===== config.mk =====
export PLATFORM = asap7
export DESIGN_NAME = ctrl_fsm
export DESIGN_NICKNAME = d
export VERILOG_FILES = /design/src/rtl/ctrl_fsm_pkg.sv /design/src/rtl/ctrl_fsm_ula_watchdog.sv /design/src/rtl/ctrl_fsm.sv
export SDC_FILE = /design/constraint.sdc
export NUM_CORES = 1
export LEC_CHECK = 0
export BUFFER_PORTS_ARGS = -buffer_cell BUFx2_ASAP7_75t_R
export CORE_ASPECT_RATIO = 1.75
export CORE_MARGIN = 1
export CORE_UTILIZATION = 43
export CORNER = TC
export CTS_CLUSTER_DIAMETER = 30
export CTS_CLUSTER_SIZE = 40
export DETAILED_ROUTE_END_ITERATION = 6
export GPL_ROUTABILITY_DRIVEN = 0
export PLACE_DENSITY = 0.68
export SYNTH_ARGS = -nofsm -noshare
export SYNTH_HDL_FRONTEND = slang
export SYNTH_SLANG_ARGS = --single-unit

===== constraint.sdc =====
# times in ps, capacitances in fF
create_clock -name clk -period 595 [get_ports clk]
set_input_delay 119 -clock clk [delete_from_list [all_inputs] [get_ports clk]]
set_output_delay 119 -clock clk [all_outputs]
set_load 2 [all_outputs]

===== src/rtl/ctrl_fsm_pkg.sv =====
// Shared definitions for the core control state machine and the
// control-signal decoder: state codes, special opcodes, watchdog width.
package ctrl_fsm_pkg;

  typedef enum logic [3:0] {
    S_RESET     = 4'd0,
    S_FETCH     = 4'd1,
    S_DECODE    = 4'd2,
    S_ULA_OP    = 4'd3,
    S_ULA_WAIT  = 4'd4,
    S_STORE_RES = 4'd5,
    S_STORE_REG = 4'd6,
    S_HALT      = 4'd7
  } state_t;

  localparam logic [3:0] OP_NOP  = 4'h0;
  localparam logic [3:0] OP_HALT = 4'hF;

  // Wide enough for the largest ULA timeout (255).
  localparam int WDOG_W = 8;

endpackage


===== src/rtl/ctrl_fsm_ula_watchdog.sv =====
// ULA watchdog: counts ULA_WAIT cycles without a result and flags the
// last permitted cycle so the FSM can halt with an error.
module ctrl_fsm_ula_watchdog
  import ctrl_fsm_pkg::*;
#(
  parameter int TIMEOUT = 15
) (
  input  logic clk,
  input  logic rst_n,
  input  logic clear,
  input  logic enable,
  output logic expired
);

  localparam logic [WDOG_W-1:0] LAST_CNT = WDOG_W'(TIMEOUT - 1);

  logic [WDOG_W-1:0] cnt_q;

  // Wait-cycle counter; cleared on ULA launch, saturates as a safety net.
  always_ff @(posedge clk or negedge rst_n) begin
    if (!rst_n) begin
      cnt_q <= '0;
    end else if (clear) begin
      cnt_q <= '0;
    end else if (enable && (cnt_q != {WDOG_W{1'b1}})) begin
      cnt_q <= cnt_q + 1'b1;
    end
  end

  // The current wait cycle is the TIMEOUT-th one without a result.
  assign expired = (cnt_q == LAST_CNT);

endmodule


===== src/rtl/ctrl_fsm.sv =====
// Main control state machine of the processor core. Sequences fetch,
// decode, ULA operation and result store, and holds the fetched
// instruction fields. Optional build macro INSTR_COUNT_EN adds a 16-bit
// retired-instruction counter output.
//
// state       | meaning
// S_RESET     | idle, waiting for run
// S_FETCH     | waiting for rom_valid, latches instruction
// S_DECODE    | dispatch on latched opcode
// S_ULA_OP    | launch ULA, clear watchdog
// S_ULA_WAIT  | waiting for ula_done or timeout
// S_STORE_RES | store ULA result
// S_STORE_REG | write back to register file
// S_HALT      | stopped until resume
module ctrl_fsm
  import ctrl_fsm_pkg::*;
#(
  parameter int INSTR_W     = 16,
  parameter int ULA_TIMEOUT = 15
) (
  input  logic               clk,
  input  logic               rst_n,
  input  logic               run,
  input  logic               resume,
  input  logic [INSTR_W-1:0] rom_data,
  input  logic               rom_valid,
  input  logic               ula_done,
  output logic [3:0]         state,
  output logic [3:0]         opcode,
  output logic [3:0]         rd,
  output logic [3:0]         rs,
  output logic [3:0]         rt,
  output logic               halted,
`ifdef INSTR_COUNT_EN
  output logic [15:0]        retired,
`endif
  output logic               ula_err
);

  state_t state_q, state_d;
  logic   wd_clear, wd_enable, wd_expired;
  logic   ir_load, err_set, err_clr;

  ctrl_fsm_ula_watchdog #(
    .TIMEOUT (ULA_TIMEOUT)
  ) u_watchdog (
    .clk     (clk),
    .rst_n   (rst_n),
    .clear   (wd_clear),
    .enable  (wd_enable),
    .expired (wd_expired)
  );

  // State register.
  always_ff @(posedge clk or negedge rst_n) begin
    if (!rst_n) begin
      state_q <= S_RESET;
    end else begin
      state_q <= state_d;
    end
  end

  // Next-state logic; undefined codes recover to S_RESET.
  always_comb begin
    state_d = state_q;
    case (state_q)
      S_RESET:     if (run) state_d = S_FETCH;
      S_FETCH:     if (rom_valid) state_d = S_DECODE;
      S_DECODE: begin
        if (opcode == OP_HALT)     state_d = S_HALT;
        else if (opcode == OP_NOP) state_d = run ? S_FETCH : S_RESET;
        else                       state_d = S_ULA_OP;
      end
      S_ULA_OP:    state_d = S_ULA_WAIT;
      S_ULA_WAIT: begin
        // A result arriving on the last permitted cycle still wins.
        if (ula_done)        state_d = S_STORE_RES;
        else if (wd_expired) state_d = S_HALT;
      end
      S_STORE_RES: state_d = S_STORE_REG;
      S_STORE_REG: state_d = run ? S_FETCH : S_RESET;
      S_HALT:      if (resume) state_d = S_FETCH;
      default:     state_d = S_RESET;
    endcase
  end

  // Outputs and internal strobes decoded from the registered state.
  always_comb begin
    state     = state_q;
    halted    = (state_q == S_HALT);
    wd_clear  = (state_q == S_ULA_OP);
    wd_enable = (state_q == S_ULA_WAIT) && !ula_done;
    ir_load   = (state_q == S_FETCH) && rom_valid;
    err_set   = (state_q == S_ULA_WAIT) && !ula_done && wd_expired;
    err_clr   = (state_q == S_HALT) && resume;
  end

  // Instruction register: fields only change on FETCH -> DECODE.
  always_ff @(posedge clk or negedge rst_n) begin
    if (!rst_n) begin
      opcode <= '0;
      rd     <= '0;
      rs     <= '0;
      rt     <= '0;
    end else if (ir_load) begin
      opcode <= rom_data[INSTR_W-1 -: 4];
      rd     <= rom_data[11:8];
      rs     <= rom_data[7:4];
      rt     <= rom_data[3:0];
    end
  end

  // Sticky ULA timeout flag, cleared only when resuming from halt.
  always_ff @(posedge clk or negedge rst_n) begin
    if (!rst_n) begin
      ula_err <= 1'b0;
    end else if (err_set) begin
      ula_err <= 1'b1;
    end else if (err_clr) begin
      ula_err <= 1'b0;
    end
  end

`ifdef INSTR_COUNT_EN
  logic retire;

  // An instruction retires on leaving STORE_REG or on a NOP leaving DECODE.
  always_comb begin
    retire = (state_q == S_STORE_REG) ||
             ((state_q == S_DECODE) && (opcode == OP_NOP));
  end

  // Retired-instruction counter, wraps naturally at 16 bits.
  always_ff @(posedge clk or negedge rst_n) begin
    if (!rst_n) begin
      retired <= '0;
    end else if (retire) begin
      retired <= retired + 16'd1;
    end
  end
`endif

endmodule


==> results of run 1 <==
## synthesized netlist by cell type, types with 2 or more instances
library cell	n
AND2x2_ASAP7_75t_R	5
OA21x2_ASAP7_75t_R	4
OR3x1_ASAP7_75t_R	4
AND3x1_ASAP7_75t_R	6
BUFx3_ASAP7_75t_R	2
NAND2x1_ASAP7_75t_R	5
DFFASRHQNx1_ASAP7_75t_R	28
OAI21x1_ASAP7_75t_R	2
INVx1_ASAP7_75t_R	26
AND4x1_ASAP7_75t_R	2
AO21x1_ASAP7_75t_R	19
OA211x2_ASAP7_75t_R	3
BUFx2_ASAP7_75t_R	2
NOR2x1_ASAP7_75t_R	18
BUFx6f_ASAP7_75t_R	2
OR4x1_ASAP7_75t_R	4
AND2x4_ASAP7_75t_R	2
## state kept, by name, summed over array words and instances, names as in the netlist
register	cells
ula_err	1
opcode	4
rs	4
rt	4
state	3
rd	4
u_watchdog.cnt_q	8
## layout make-up
class                      count  area, µm²  area share (%)
sequential                    28      10.61           38.89
clock inverter                 1    0.07290          0.2671
clock buffer                   3     0.2187          0.8013
tap                           68      1.983           7.265
multi-input combinational     87      8.806           32.26
timing repair buffer          42      3.062           11.22
tie                           29      1.268           4.647
inverter                      28      1.268           4.647
## final timing paths
kind,from,end,slack (ps),cells after the start
max,state[0],halted,237,3
min,ula_err,ula_err,66,2
max reg2reg,state[0],rt[1],317,3
min reg2reg,ula_err,ula_err,66,2
max in group asynchronous,rst_n,rs[0],488,1
min in group asynchronous,rst_n,u_watchdog.cnt_q[5],76,1
## layer usage
metal / GRT usage [%] / up-vias
M7: 0 / -
M6: 0 / 0
M5: 1.914 / 0
M4: 3.323 / 18
M3: 11.05 / 95
M2: 12.02 / 789
M1: - / 590
## kinds of logic after synthesis
| logic type | synth area share [%] |
|---|---|
| buf+inv | 9.288 |
| xor+xnor | 2.305 |
| compound gates | 14.17 |
| simple gates | 24.47 |
| flops | 49.36 |
| other cells | 0.4068 |
## through the flow
stage / area (µm²) / power, W / utilization [%] / hold slack [ps]
4_1_cts: 27.29 / 0.0002449 / 56.18 / 66.70
6_report: 27.29 / 0.0002429 / 56.18 / 65.58
2_1_floorplan: 22.69 / 0.0001980 / - / 74.04
3_3_place_gp: 27.00 / 0.0002225 / 55.58 / 68.27
5_1_grt: 27.29 / 0.0002532 / 56.18 / 70.06
3_5_place_dp: 27.00 / 0.0002230 / 55.58 / 68.75
## power groups by stage
stage | sequential, W | clock (W) | combinational, W
after floorplan | 0.0000940 | 0 | 0.000104
after global placement | 0.000103 | 0 | 0.000119
after CTS | 0.000101 | 0.0000233 | 0.000120
after detailed placement | 0.000103 | 0 | 0.000120
after global routing | 0.000103 | 0.0000244 | 0.000126
final | 0.000101 | 0.0000226 | 0.000119
## critical path: cells and delay by family, from the launching register on
kind,cells,cell delay [ps]
buffers and inverters,2,39
flip-flops,1,101
AND/OR/NAND/NOR,1,46
## layout by cell type (no fill, tap or decap)
cell                     count
XOR2x2_ASAP7_75t_R           1
XNOR2x1_ASAP7_75t_R          1
AND2x4_ASAP7_75t_R           2
DFFASRHQNx1_ASAP7_75t_R     28
INVx3_ASAP7_75t_R            2
AO21x1_ASAP7_75t_R          19
NOR3x1_ASAP7_75t_R           1
INVx2_ASAP7_75t_R            1
NAND2x1_ASAP7_75t_R          5
INVx1_ASAP7_75t_R           26
BUFx2_ASAP7_75t_R           45
OAI21x1_ASAP7_75t_R          2
AND4x2_ASAP7_75t_R           1
OA211x2_ASAP7_75t_R          3
NOR2x1_ASAP7_75t_R          18
AND3x1_ASAP7_75t_R           6
AO32x1_ASAP7_75t_R           1
OR4x1_ASAP7_75t_R            4
AND4x1_ASAP7_75t_R           2
NOR2x2_ASAP7_75t_R           1
AOI211x1_ASAP7_75t_R         1
AND5x1_ASAP7_75t_R           1
OR2x2_ASAP7_75t_R            1
OR5x1_ASAP7_75t_R            1
OR3x1_ASAP7_75t_R            4
TIEHIx1_ASAP7_75t_R         28
OA21x2_ASAP7_75t_R           4
XNOR2x2_ASAP7_75t_R          1
AND2x2_ASAP7_75t_R           5
AO21x2_ASAP7_75t_R           1
TIELOx1_ASAP7_75t_R          1
AND5x2_ASAP7_75t_R           1
==> summary.md, run 1 <==
| Metric | Value |
|---|---|
| Result of the run | finished, final reports clean |
| Share of layout cells above drive strength 1 | between 30% and 40% |
| Final number of setup-violating endpoints | 0 |
| Layout net count | about 240 |
| Clock tree from TritonCTS | done |
| Largest cells by area after synthesis | DFFASRHQNx1_ASAP7_75t_R, AO21x1_ASAP7_75t_R, NOR2x1_ASAP7_75t_R |
| Number of core rows | 34 |
| Post-route antenna net violation count | 0 |
| Die Y-Extent | approximately 11 µm |
| Remaining design rule violation count | 0 |
| Class of the most critical hold timing path | flip-flop to flip-flop |
| Fmax | 2792 MHz |
| Post-Place Worst Slack | approximately 300 ps |
| Detail-routed net length per standard cell | ~1.3 µm |
| Total GRT Usage | under 10% |
| #FFs+latches synth | 28 |
| IO buf count | 42 |
| M4 wire len | 52 µm |
| Nature of the critical path endpoint | output port |
| Worst relative slew slack | between 50% and 60% |
| Placed wire-length estimate after detailed placement | 294.8 µm |
| Unrepaired setup endpoints after global routing | false |
| I/O Pins | 44 |
| Power density over the cells | 8899 nW/µm² |
| Final clock skew | around 5.5 ps |
| Cell variety after synth | 35 |
| Post-CTS setup repair buffer count | 0 |
| Root Driver | BUFx2_ASAP7_75t_R |
| Max stage delay on crit path | approximately 100 ps |
| Core region area | 48.58 µm² |
| Final critical-path share of the clock period | ~60% |
| Top layer reached by signal wires | M5 |
| Critical path data arrival time | between 200 and 250 ps |
| Total of fill cells in the finished design | 275 |
| Fraction of power consumed by combinational cells | 49.0% |
| First drt pass iteration count | 3 |
| Count of cells resized by post-cts repair | 0 |
| Maximum number of pins on one net before global-route repair | 32 |
| Count of mapped cells out of synthesis | between 150 and 200 |
| Main synth FF type | DFFASRHQNx1_ASAP7_75t_R |
| Starting utilization of the core area | around 44% |
| WP data required | ~480 ps |
| Final-layout setup total negative slack | 0 ps |
| Skew-Pair Late Insertion Delay | approximately 52 ps |
| Via count of the first global-routing pass | 1467 |
| Post-Syn Area | 21.51 µm² |
| Yosys synthesis warning count | 1 |
| Yosys top cell area share | approximately 50% |
| Max rail drop VDD | ~0.0033 V |
| Switching Power | between 0.00009 and 0.0001 W |
| Post-placement cell count | approximately 280 |
| Element type at the critical path start | flip-flop |
| Final worst setup slack | 236.8 ps |
| Count of final hold-check violations | 0 |
| Synth-to-layout area growth | 26.91% |
| Actual slew at the worst max-slew pin | 139.8 ps |
| Global-route wire length before repair | roughly 610 µm |
| Clock sinks | 28 |
| Min Tclk post-route | between 300 and 400 ps |
| Overflow after GRT | 0 |
| Clock Pin Slew Worst Setup and Hold Paths | around 48 ps |
| Horiz. Die Dim | 7.345 µm |
| Top cell type by total area after synthesis | DFFASRHQNx1_ASAP7_75t_R |
| Sequential cell fraction of total power | a little over two fifths |
| # diodes | 0 |
| Routed M2 length | 131 µm |
| Routed wire length on M3 | 171 µm |
| Syn_area_per_cell | roughly 0.14 µm² |
| Number of levels in the clock H-tree | 1 |
| Relative contribution of the clock network to total power | 9.3% |
| Switching part of the total power | 40.42% |
| Total of max-cap violations | 0 |
| Number of pins with negative max-slew slack in the final report | 0 |
| Largest buffer count on any clock path | 2 |
| Worst path slowest cell | DFFASRHQNx1_ASAP7_75t_R |
| Number of hold buffers added after CTS | 0 |
| Total number of vias | 1492 |
| Wire length reported by the detailed router | between 300 and 400 µm |
| Category of the critical setup timing path | flip-flop to output port |
| P_int | 0.0001447 W |
| Critical-path maximum fanout | 9 |
| Proportion of register bits with asynchronous set or reset after synthesis | 100.0% |
| Inserted Clock Buffers | 3 |
| Cells along the critical path | OR3x1 > INVx1 > BUFx2 |
| Full die area | ~83 µm² |
| Vias per std cell | ~5.2 |
| Initial DRC Count | 41 |
| P_leak | 16.66 nW |
| Final standard cell count with taps included and fillers excluded | roughly 290 |
| Seq/Total Area, Yosys | roughly half |
Note: power is estimated with default switching activity, not from simulation.
==> run 2: changes to the inputs <==
--- a/config.mk
+++ b/config.mk
@@ -14,7 +14,7 @@
 export CTS_CLUSTER_SIZE = 40
 export DETAILED_ROUTE_END_ITERATION = 6
 export GPL_ROUTABILITY_DRIVEN = 0
-export PLACE_DENSITY = 0.68
+export PLACE_DENSITY = 0.71
 export SYNTH_ARGS = -nofsm -noshare
 export SYNTH_HDL_FRONTEND = slang
 export SYNTH_SLANG_ARGS = --single-unit
==> constraint.sdc (replaced) <==
# times in ps, capacitances in fF
create_clock -name clk -period 300 [get_ports clk]
set_input_delay 60 -clock clk [delete_from_list [all_inputs] [get_ports clk]]
set_output_delay 60 -clock clk [all_outputs]
set_load 2 [all_outputs]
==> run 2 against run 1 <==
Compared with the run above:
- critical path depth unchanged
- clock skew up 0.75 ps
- global-route usage up 0.52 points
- wire length up 8.6%
- register-to-register slack worse by 280 ps
- sequential share of layout area down 0.89 points
- critical path type unchanged
- critical endpoint unchanged
- hold slack worse by 49 ps
- flip-flop and latch count unchanged
- utilization up 1.3 points
- count of clock-buffer cells in the layout unchanged
- non-clock buffer count up 6
- combinational power up 120%
==> summary.md, run 2 (synthesized netlist as in run 1, its figures left out) <==
| Metric | Value |
|---|---|
| Class of the most critical hold timing path | input port to flip-flop |
| Initial DRC Count | 52 (+27%) |
| Post-Place Worst Slack | 45.35 ps (-255.7 ps) |
| Unrepaired setup endpoints after global routing | false |
| Global-route wire length before repair | 653 µm (+6.5%) |
| Final standard cell count with taps included and fillers excluded | 292 (+2.1%) |
| Clock tree from TritonCTS | done |
| First drt pass iteration count | 2 (-1) |
| Final worst setup slack | 24.72 ps (-212.1 ps) |
| Total of max-cap violations | 0 (unchanged) |
| Synth-to-layout area growth | 29.90% |
| Power density over the cells | 17910 nW/µm² (+100%) |
| Max rail drop VDD | 0.005638 V (+71%) |
| Highest-count cells in the layout ignoring fill and taps | BUFx2_ASAP7_75t_R, DFFASRHQNx1_ASAP7_75t_R, TIEHIx1_ASAP7_75t_R, INVx1_ASAP7_75t_R, AO21x1_ASAP7_75t_R |
| Clock sinks | 28 (unchanged) |
| Count of cells resized by post-cts repair | 0 (unchanged) |
| Post-route antenna net violation count | 0 (unchanged) |
| Fmax | 3633 MHz |
| Relative contribution of the clock network to total power | 9.1% (-0.2 points) |
| Source of the critical timing path | state[1] |
| Final hold slack | 16.57 ps (-49.01 ps) |
| Full die area | 83.40 µm² (unchanged) |
| Share of layout cells above drive strength 1 | 33.48% (+1.8 points) |
| R2R Path Start | u_watchdog.cnt_q[2] |
| Number of core rows | 34 (unchanged) |
| Max FFs per register | 8 (unchanged) |
| Final number of setup-violating endpoints | 0 (unchanged) |
| Inserted Clock Buffers | 3 (unchanged) |
| Switching Power | 0.0002000 W (+100%) |
| Layout net count | 247 (+2.5%) |
| Detail-routed net length per standard cell | 1.380 µm (+6.4%) |
| Count of final hold-check violations | 0 (unchanged) |
| Element type at the critical path start | flip-flop |
| Total of fill cells in the finished design | 285 (+3.6%) |
| Total number of vias | 1531 (+2.6%) |
| Worst relative slew slack | 61.83% (+5.5 points) |
| WP data required | 240 ps (-236 ps) |
| Number of hold buffers added after CTS | 0 (unchanged) |
| Critical path data arrival time | 215 ps (-24 ps) |
| Vias per std cell | 5.243 (+0.51%) |
| Wire length reported by the detailed router | 403 µm (+8.6%) |
| Horiz. Die Dim | 7.345 µm (unchanged) |
| Die Y-Extent | 11.35 µm (unchanged) |
| P_int | 0.0003002 W (+110%) |
| Switching part of the total power | 39.98% (-0.44 points) |
| Maximum number of pins on one net before global-route repair | 29 (-9.4%) |
| Result of the run | finished, final reports clean |
| IO buf count | 42 (unchanged) |
| Largest buffer count on any clock path | 2 (unchanged) |
| Fraction of power consumed by combinational cells | 53.1% (+4.1 points) |
| Clock Pin Slew Worst Setup and Hold Paths | 49 ps (+2 ps) |
| Actual slew at the worst max-slew pin | 122.2 ps (-17.63 ps) |
| Remaining design rule violation count | 0 (unchanged) |
| Post-placement cell count | 284 (+0.71%) |
| Final clock skew | 6.270 ps (+0.7465 ps) |
| Nature of the critical path endpoint | output port |
| # diodes | 0 (unchanged) |
| Most common library cell in the layout ignoring fill and taps | BUFx2_ASAP7_75t_R |
| Starting utilization of the core area | 44.27% (unchanged) |
| Placed wire-length estimate after detailed placement | 326.9 µm (+11%) |
| Register with the highest flop count | u_watchdog.cnt_q |
| Final critical-path share of the clock period | between 90 and 100% |
| Final-layout setup total negative slack | 0 ps (unchanged) |
| Overflow after GRT | 0 (unchanged) |
| Min Tclk post-route | 275.3 ps |
| Root Driver | BUFx2_ASAP7_75t_R |
| Skew-Pair Late Insertion Delay | 53 ps (about the same) |
| Sequential cell fraction of total power | 37.8% (-3.9 points) |
| Via count of the first global-routing pass | 1421 (-3.1%) |
| Critical-path maximum fanout | 5 (-4) |
| Number of levels in the clock H-tree | 1 (unchanged) |
| Total GRT Usage | 6.248% (+0.52 points) |
| I/O Pins | 44 (unchanged) |
| Number of pins with negative max-slew slack in the final report | 0 (unchanged) |
| Category of the critical setup timing path | flip-flop to output port |
| P_leak | 17.76 nW (+6.6%) |
| Origin of the worst min-delay path | rom_data[0] |
| Core region area | 48.58 µm² (unchanged) |
==> run 2: changes by cell type in the layout (fill, tap and decap cells not counted) <==
cell	delta
BUFx3_ASAP7_75t_R	+4
BUFx6f_ASAP7_75t_R	+2
==> run 2: worst paths after layout <==
| path | end | slack [ps] | depth (start not counted) |
|---|---|---|---|
| setup / recovery | halted | 25 | 3 |
| hold / removal | rt[0] | 17 | 2 |
| setup reg to reg | u_watchdog.cnt_q[6] | 34 | 5 |
| hold reg to reg | rt[1] | 69 | 2 |
| max in group asynchronous | state[1] | 253 | 1 |
| min in group asynchronous | u_watchdog.cnt_q[4] | 20 | 1 |
==> run 2: per-layer routing <==
| layer | track usage [%] | wire (µm) | part of all wire, % |
|---|---|---|---|
| M2 | 12.53 | 131 | 33 |
| M3 | 12.85 | 210 | 52 |
| M7 | 0 | 0 | 0 |
| M4 | 2.648 | 37 | 9.2 |
| M6 | 0 | 0 | 0 |
| M5 | 2.569 | 23 | 5.7 |
==> run 2: what timing repair did <==
item,CTS,global route
setup endpoints to repair,1,1
setup buffers,2,2
endpoints found under the hold margin,0,0
cloned,0,0
==> run 2: worst max-delay path: stages (launching register included) <==
cell	delay, ps
DFFASRHQNx1_ASAP7_75t_R	81
OR3x1_ASAP7_75t_R	41
INVx1_ASAP7_75t_R	17
BUFx2_ASAP7_75t_R	24
==> run 2: area by class of cell <==
type | instances | area [µm²] | area share (%)
flip-flops and latches | 28 | 10.61 | 38.00
multi-input cells | 87 | 8.806 | 31.52
repair buffers | 48 | 3.703 | 13.26
well taps | 68 | 1.983 | 7.098
inverters | 28 | 1.268 | 4.541
tie cells | 29 | 1.268 | 4.541
clock buffers | 3 | 0.2187 | 0.7829
clock inverters | 1 | 0.07290 | 0.2610
==> run 2: power groups by stage <==
| stage | Sequential [W] | Combinational (W) | Clock [W] |
|---|---|---|---|
| CTS | 0.000192 | 0.000260 | 0.0000464 |
| global route | 0.000193 | 0.000280 | 0.0000484 |
| finish | 0.000189 | 0.000265 | 0.0000456 |
| detailed placement | 0.000205 | 0.000245 | 0 |
| global placement | 0.000204 | 0.000243 | 0 |
| floorplan | 0.000186 | 0.000206 | 0 |
==> run 2: metrics by stage <==
stage | utilization, % | instance area [µm²] | power (W)
final | 57.50 | 27.94 | 0.0005002
after global routing | 57.50 | 27.94 | 0.0005216
after CTS | 57.14 | 27.76 | 0.0004989
after detailed placement | 56.18 | 27.29 | 0.0004496
after global placement | 56.18 | 27.29 | 0.0004477
after floorplan | - | 22.69 | 0.0003927
==> run 3: changes to the inputs <==
--- a/config.mk
+++ b/config.mk
@@ -14,7 +14,7 @@
 export CTS_CLUSTER_SIZE = 40
 export DETAILED_ROUTE_END_ITERATION = 6
 export GPL_ROUTABILITY_DRIVEN = 0
-export PLACE_DENSITY = 0.71
+export PLACE_DENSITY = 0.68
 export SYNTH_ARGS = -nofsm -noshare
 export SYNTH_HDL_FRONTEND = slang
 export SYNTH_SLANG_ARGS = --single-unit
==> constraint.sdc (replaced) <==
# times in ps, capacitances in fF
create_clock -name clk -period 325 [get_ports clk]
set_input_delay 65 -clock clk [delete_from_list [all_inputs] [get_ports clk]]
set_output_delay 65 -clock clk [all_outputs]
set_load 2 [all_outputs]
==> run 3 against run 2 <==
Compared with the run above:
- count of clock-buffer cells in the layout is the same
- global-route usage shrank 0.30 points
- clock skew shrank 1.4 ps
- critical path depth is the same
- design area shrank 2.0%
- flip-flop and latch count is the same
- final cell count shrank 2.1%
- sequential power shrank 2%
- critical endpoint unchanged
- largest cell class unchanged
- largest power group unchanged
==> summary.md, run 3 (synthesized netlist as in run 1, its figures left out) <==
| Metric | Value |
|---|---|
| Power density over the cells | 16190 nW/µm² (-9.6%) |
| Wire length reported by the detailed router | 384 µm (-4.7%) |
| Die Y-Extent | 11.35 µm (unchanged) |
| First drt pass iteration count | 2 (unchanged) |
| Number of levels in the clock H-tree | 1 (unchanged) |
| WP data required | 260 ps (+20 ps) |
| Vias per std cell | 5.206 (-0.70%) |
| Routed wire length on M3 | 186 µm (-11%) |
| Clock Pin Slew Worst Setup and Hold Paths | 42 ps (-7 ps) |
| Max stage delay on crit path | 99 ps (+17 ps) |
| Total of max-cap violations | 0 (unchanged) |
| Critical path data arrival time | 237 ps (+22 ps) |
| Count of final hold-check violations | 0 (unchanged) |
| Cells along the critical path | OR3x1 > INVx1 > BUFx2 |
| Share of layout cells above drive strength 1 | 31.65% (-1.8 points) |
| Skew-Pair Late Insertion Delay | 50 ps (-3 ps) |
| Top layer reached by signal wires | M5 |
| Most common library cell in the layout ignoring fill and taps | BUFx2_ASAP7_75t_R |
| Post-route antenna net violation count | 0 (unchanged) |
| Clock tree from TritonCTS | done |
| I/O Pins | 44 (unchanged) |
| Actual slew at the worst max-slew pin | 122.4 ps (+0.2232 ps) |
| Endpoint of the worst register-to-register path | rs[1] |
| Final clock skew | 4.882 ps (-1.388 ps) |
| Critical-path maximum fanout | 9 (+4) |
| Final number of setup-violating endpoints | 0 (unchanged) |
| Element type at the critical path start | flip-flop |
| Max rail drop VDD | 0.005836 V (+3.5%) |
| Global-route wire length before repair | 630 µm (-3.5%) |
| Total power draw | 0.0004430 W (-11%) |
| Class of the most critical hold timing path | input port to asynchronous set/reset pin |
| Total number of vias | 1489 (-2.7%) |
| Final-layout setup total negative slack | 0 ps (unchanged) |
| Number of hold buffers added after CTS | 0 (unchanged) |
| Inserted Clock Buffers | 3 (unchanged) |
| Number of core rows | 34 (unchanged) |
| Horiz. Die Dim | 7.345 µm (unchanged) |
| Maximum number of pins on one net before global-route repair | 29 (unchanged) |
| Root Driver | BUFx2_ASAP7_75t_R |
| Placed wire-length estimate after detailed placement | 308.7 µm (-5.6%) |
| Unrepaired setup endpoints after global routing | false |
| Highest-count cells in the layout ignoring fill and taps | BUFx2_ASAP7_75t_R, DFFASRHQNx1_ASAP7_75t_R, TIEHIx1_ASAP7_75t_R, INVx1_ASAP7_75t_R, AO21x1_ASAP7_75t_R |
| # diodes | 0 (unchanged) |
| IO buf count | 42 (unchanged) |
| Full die area | 83.40 µm² (unchanged) |
| Count of cells resized by post-cts repair | 0 (unchanged) |
| Starting utilization of the core area | 44.27% (unchanged) |
| Remaining design rule violation count | 0 (unchanged) |
| Final critical-path share of the clock period | between 90 and 100% |
| P_leak | 16.90 nW (-4.8%) |
| Worst-case reg-to-reg path depth | 4 (-1) |
| Max FFs per register | 8 (unchanged) |
| Largest buffer count on any clock path | 2 (unchanged) |
| Synth-to-layout area growth | 27.25% |
| Total GRT Usage | 5.948% (-0.30 points) |
| R2R Path Start | state[0] |
| Final hold slack | 25.46 ps (+8.881 ps) |
| Worst-case register-to-register setup slack | 57 ps (+23 ps) |
| Initial DRC Count | 19 (-63%) |
| Worst relative slew slack | 61.76% (-0.070 points) |
| M4 wire len | 44 µm (+19%) |
| Category of the critical setup timing path | flip-flop to output port |
| Detail-routed net length per standard cell | 1.343 µm (-2.7%) |
| Fmax | between 3000 and 4000 MHz |
| Register with the highest flop count | u_watchdog.cnt_q |
| Core region area | 48.58 µm² (unchanged) |
| Min Tclk post-route | ~300 ps |
| Clock sinks | 28 (unchanged) |
| Post-CTS setup repair buffer count | 0 (-2) |
| Worst path slowest cell | DFFASRHQNx1_ASAP7_75t_R |
| Overflow after GRT | 0 (unchanged) |
| Via count of the first global-routing pass | 1434 (+0.91%) |
| Number of pins with negative max-slew slack in the final report | 0 (unchanged) |
| Layout net count | 242 (-2.0%) |
| Result of the run | finished, final reports clean |
| Nature of the critical path endpoint | output port |
| Routed M2 length | 135 µm (+3.1%) |
run 3: cell types whose count changed in the layout (fill, tap and decap cells not counted), sizes merged:
cell and delta:
BUF -5, INV -1
run 3: final cells by class:
cell class	instances	area, µm²
Multi-Input combinational cell	87	8.806
Clock buffer	3	0.2187
Tie cell	29	1.268
Timing Repair Buffer	43	3.208
Tap cell	68	1.983
Sequential cell	28	10.61
Fill cell	293	21.21
Inverter	28	1.268
run 3: metal layers:
metal / vias up / GRT usage (%)
M5: 0 / 2.317
M4: 16 / 2.752
M7: - / 0
M2: 791 / 12.37
M6: 0 / 0
M1: 591 / -
M3: 91 / 11.84
run 3: power by group:
group,internal (W),switching (W)
logic,0.000113,0.000108
clock network,0.00000972,0.0000272
registers,0.000143,0.0000420
run 3: critical path: cells and delay by family, from the launching register on:
family / cells / cell delay, ps
buffers and inverters: 2 / 40
flip-flops: 1 / 99
AND/OR/NAND/NOR: 1 / 46
run 3: worst max path at each step:
stage / from / to / depth (start not counted)
3_5_place_dp: state[0] / opcode[0] / 5
6_report: state[0] / halted / 3
4_1_cts: state[0] / halted / 3
5_1_grt: state[0] / halted / 3
3_3_place_gp: state[0] / opcode[0] / 5
2_1_floorplan: u_watchdog.cnt_q[2] / u_watchdog.cnt_q[6] / 5
run 3: stage by stage:
step | instances | util, % | setup slack (ps) | cell area [µm²]
floorplan | 179 | - | 82.28 | 22.69
global placement | 283 | 55.88 | 65.47 | 27.15
detailed placement | 283 | 55.88 | 64.21 | 27.15
CTS | 286 | 56.33 | 20.70 | 27.37
global route | 286 | 56.33 | 12.98 | 27.37
finish | 286 | 56.33 | 22.91 | 27.37
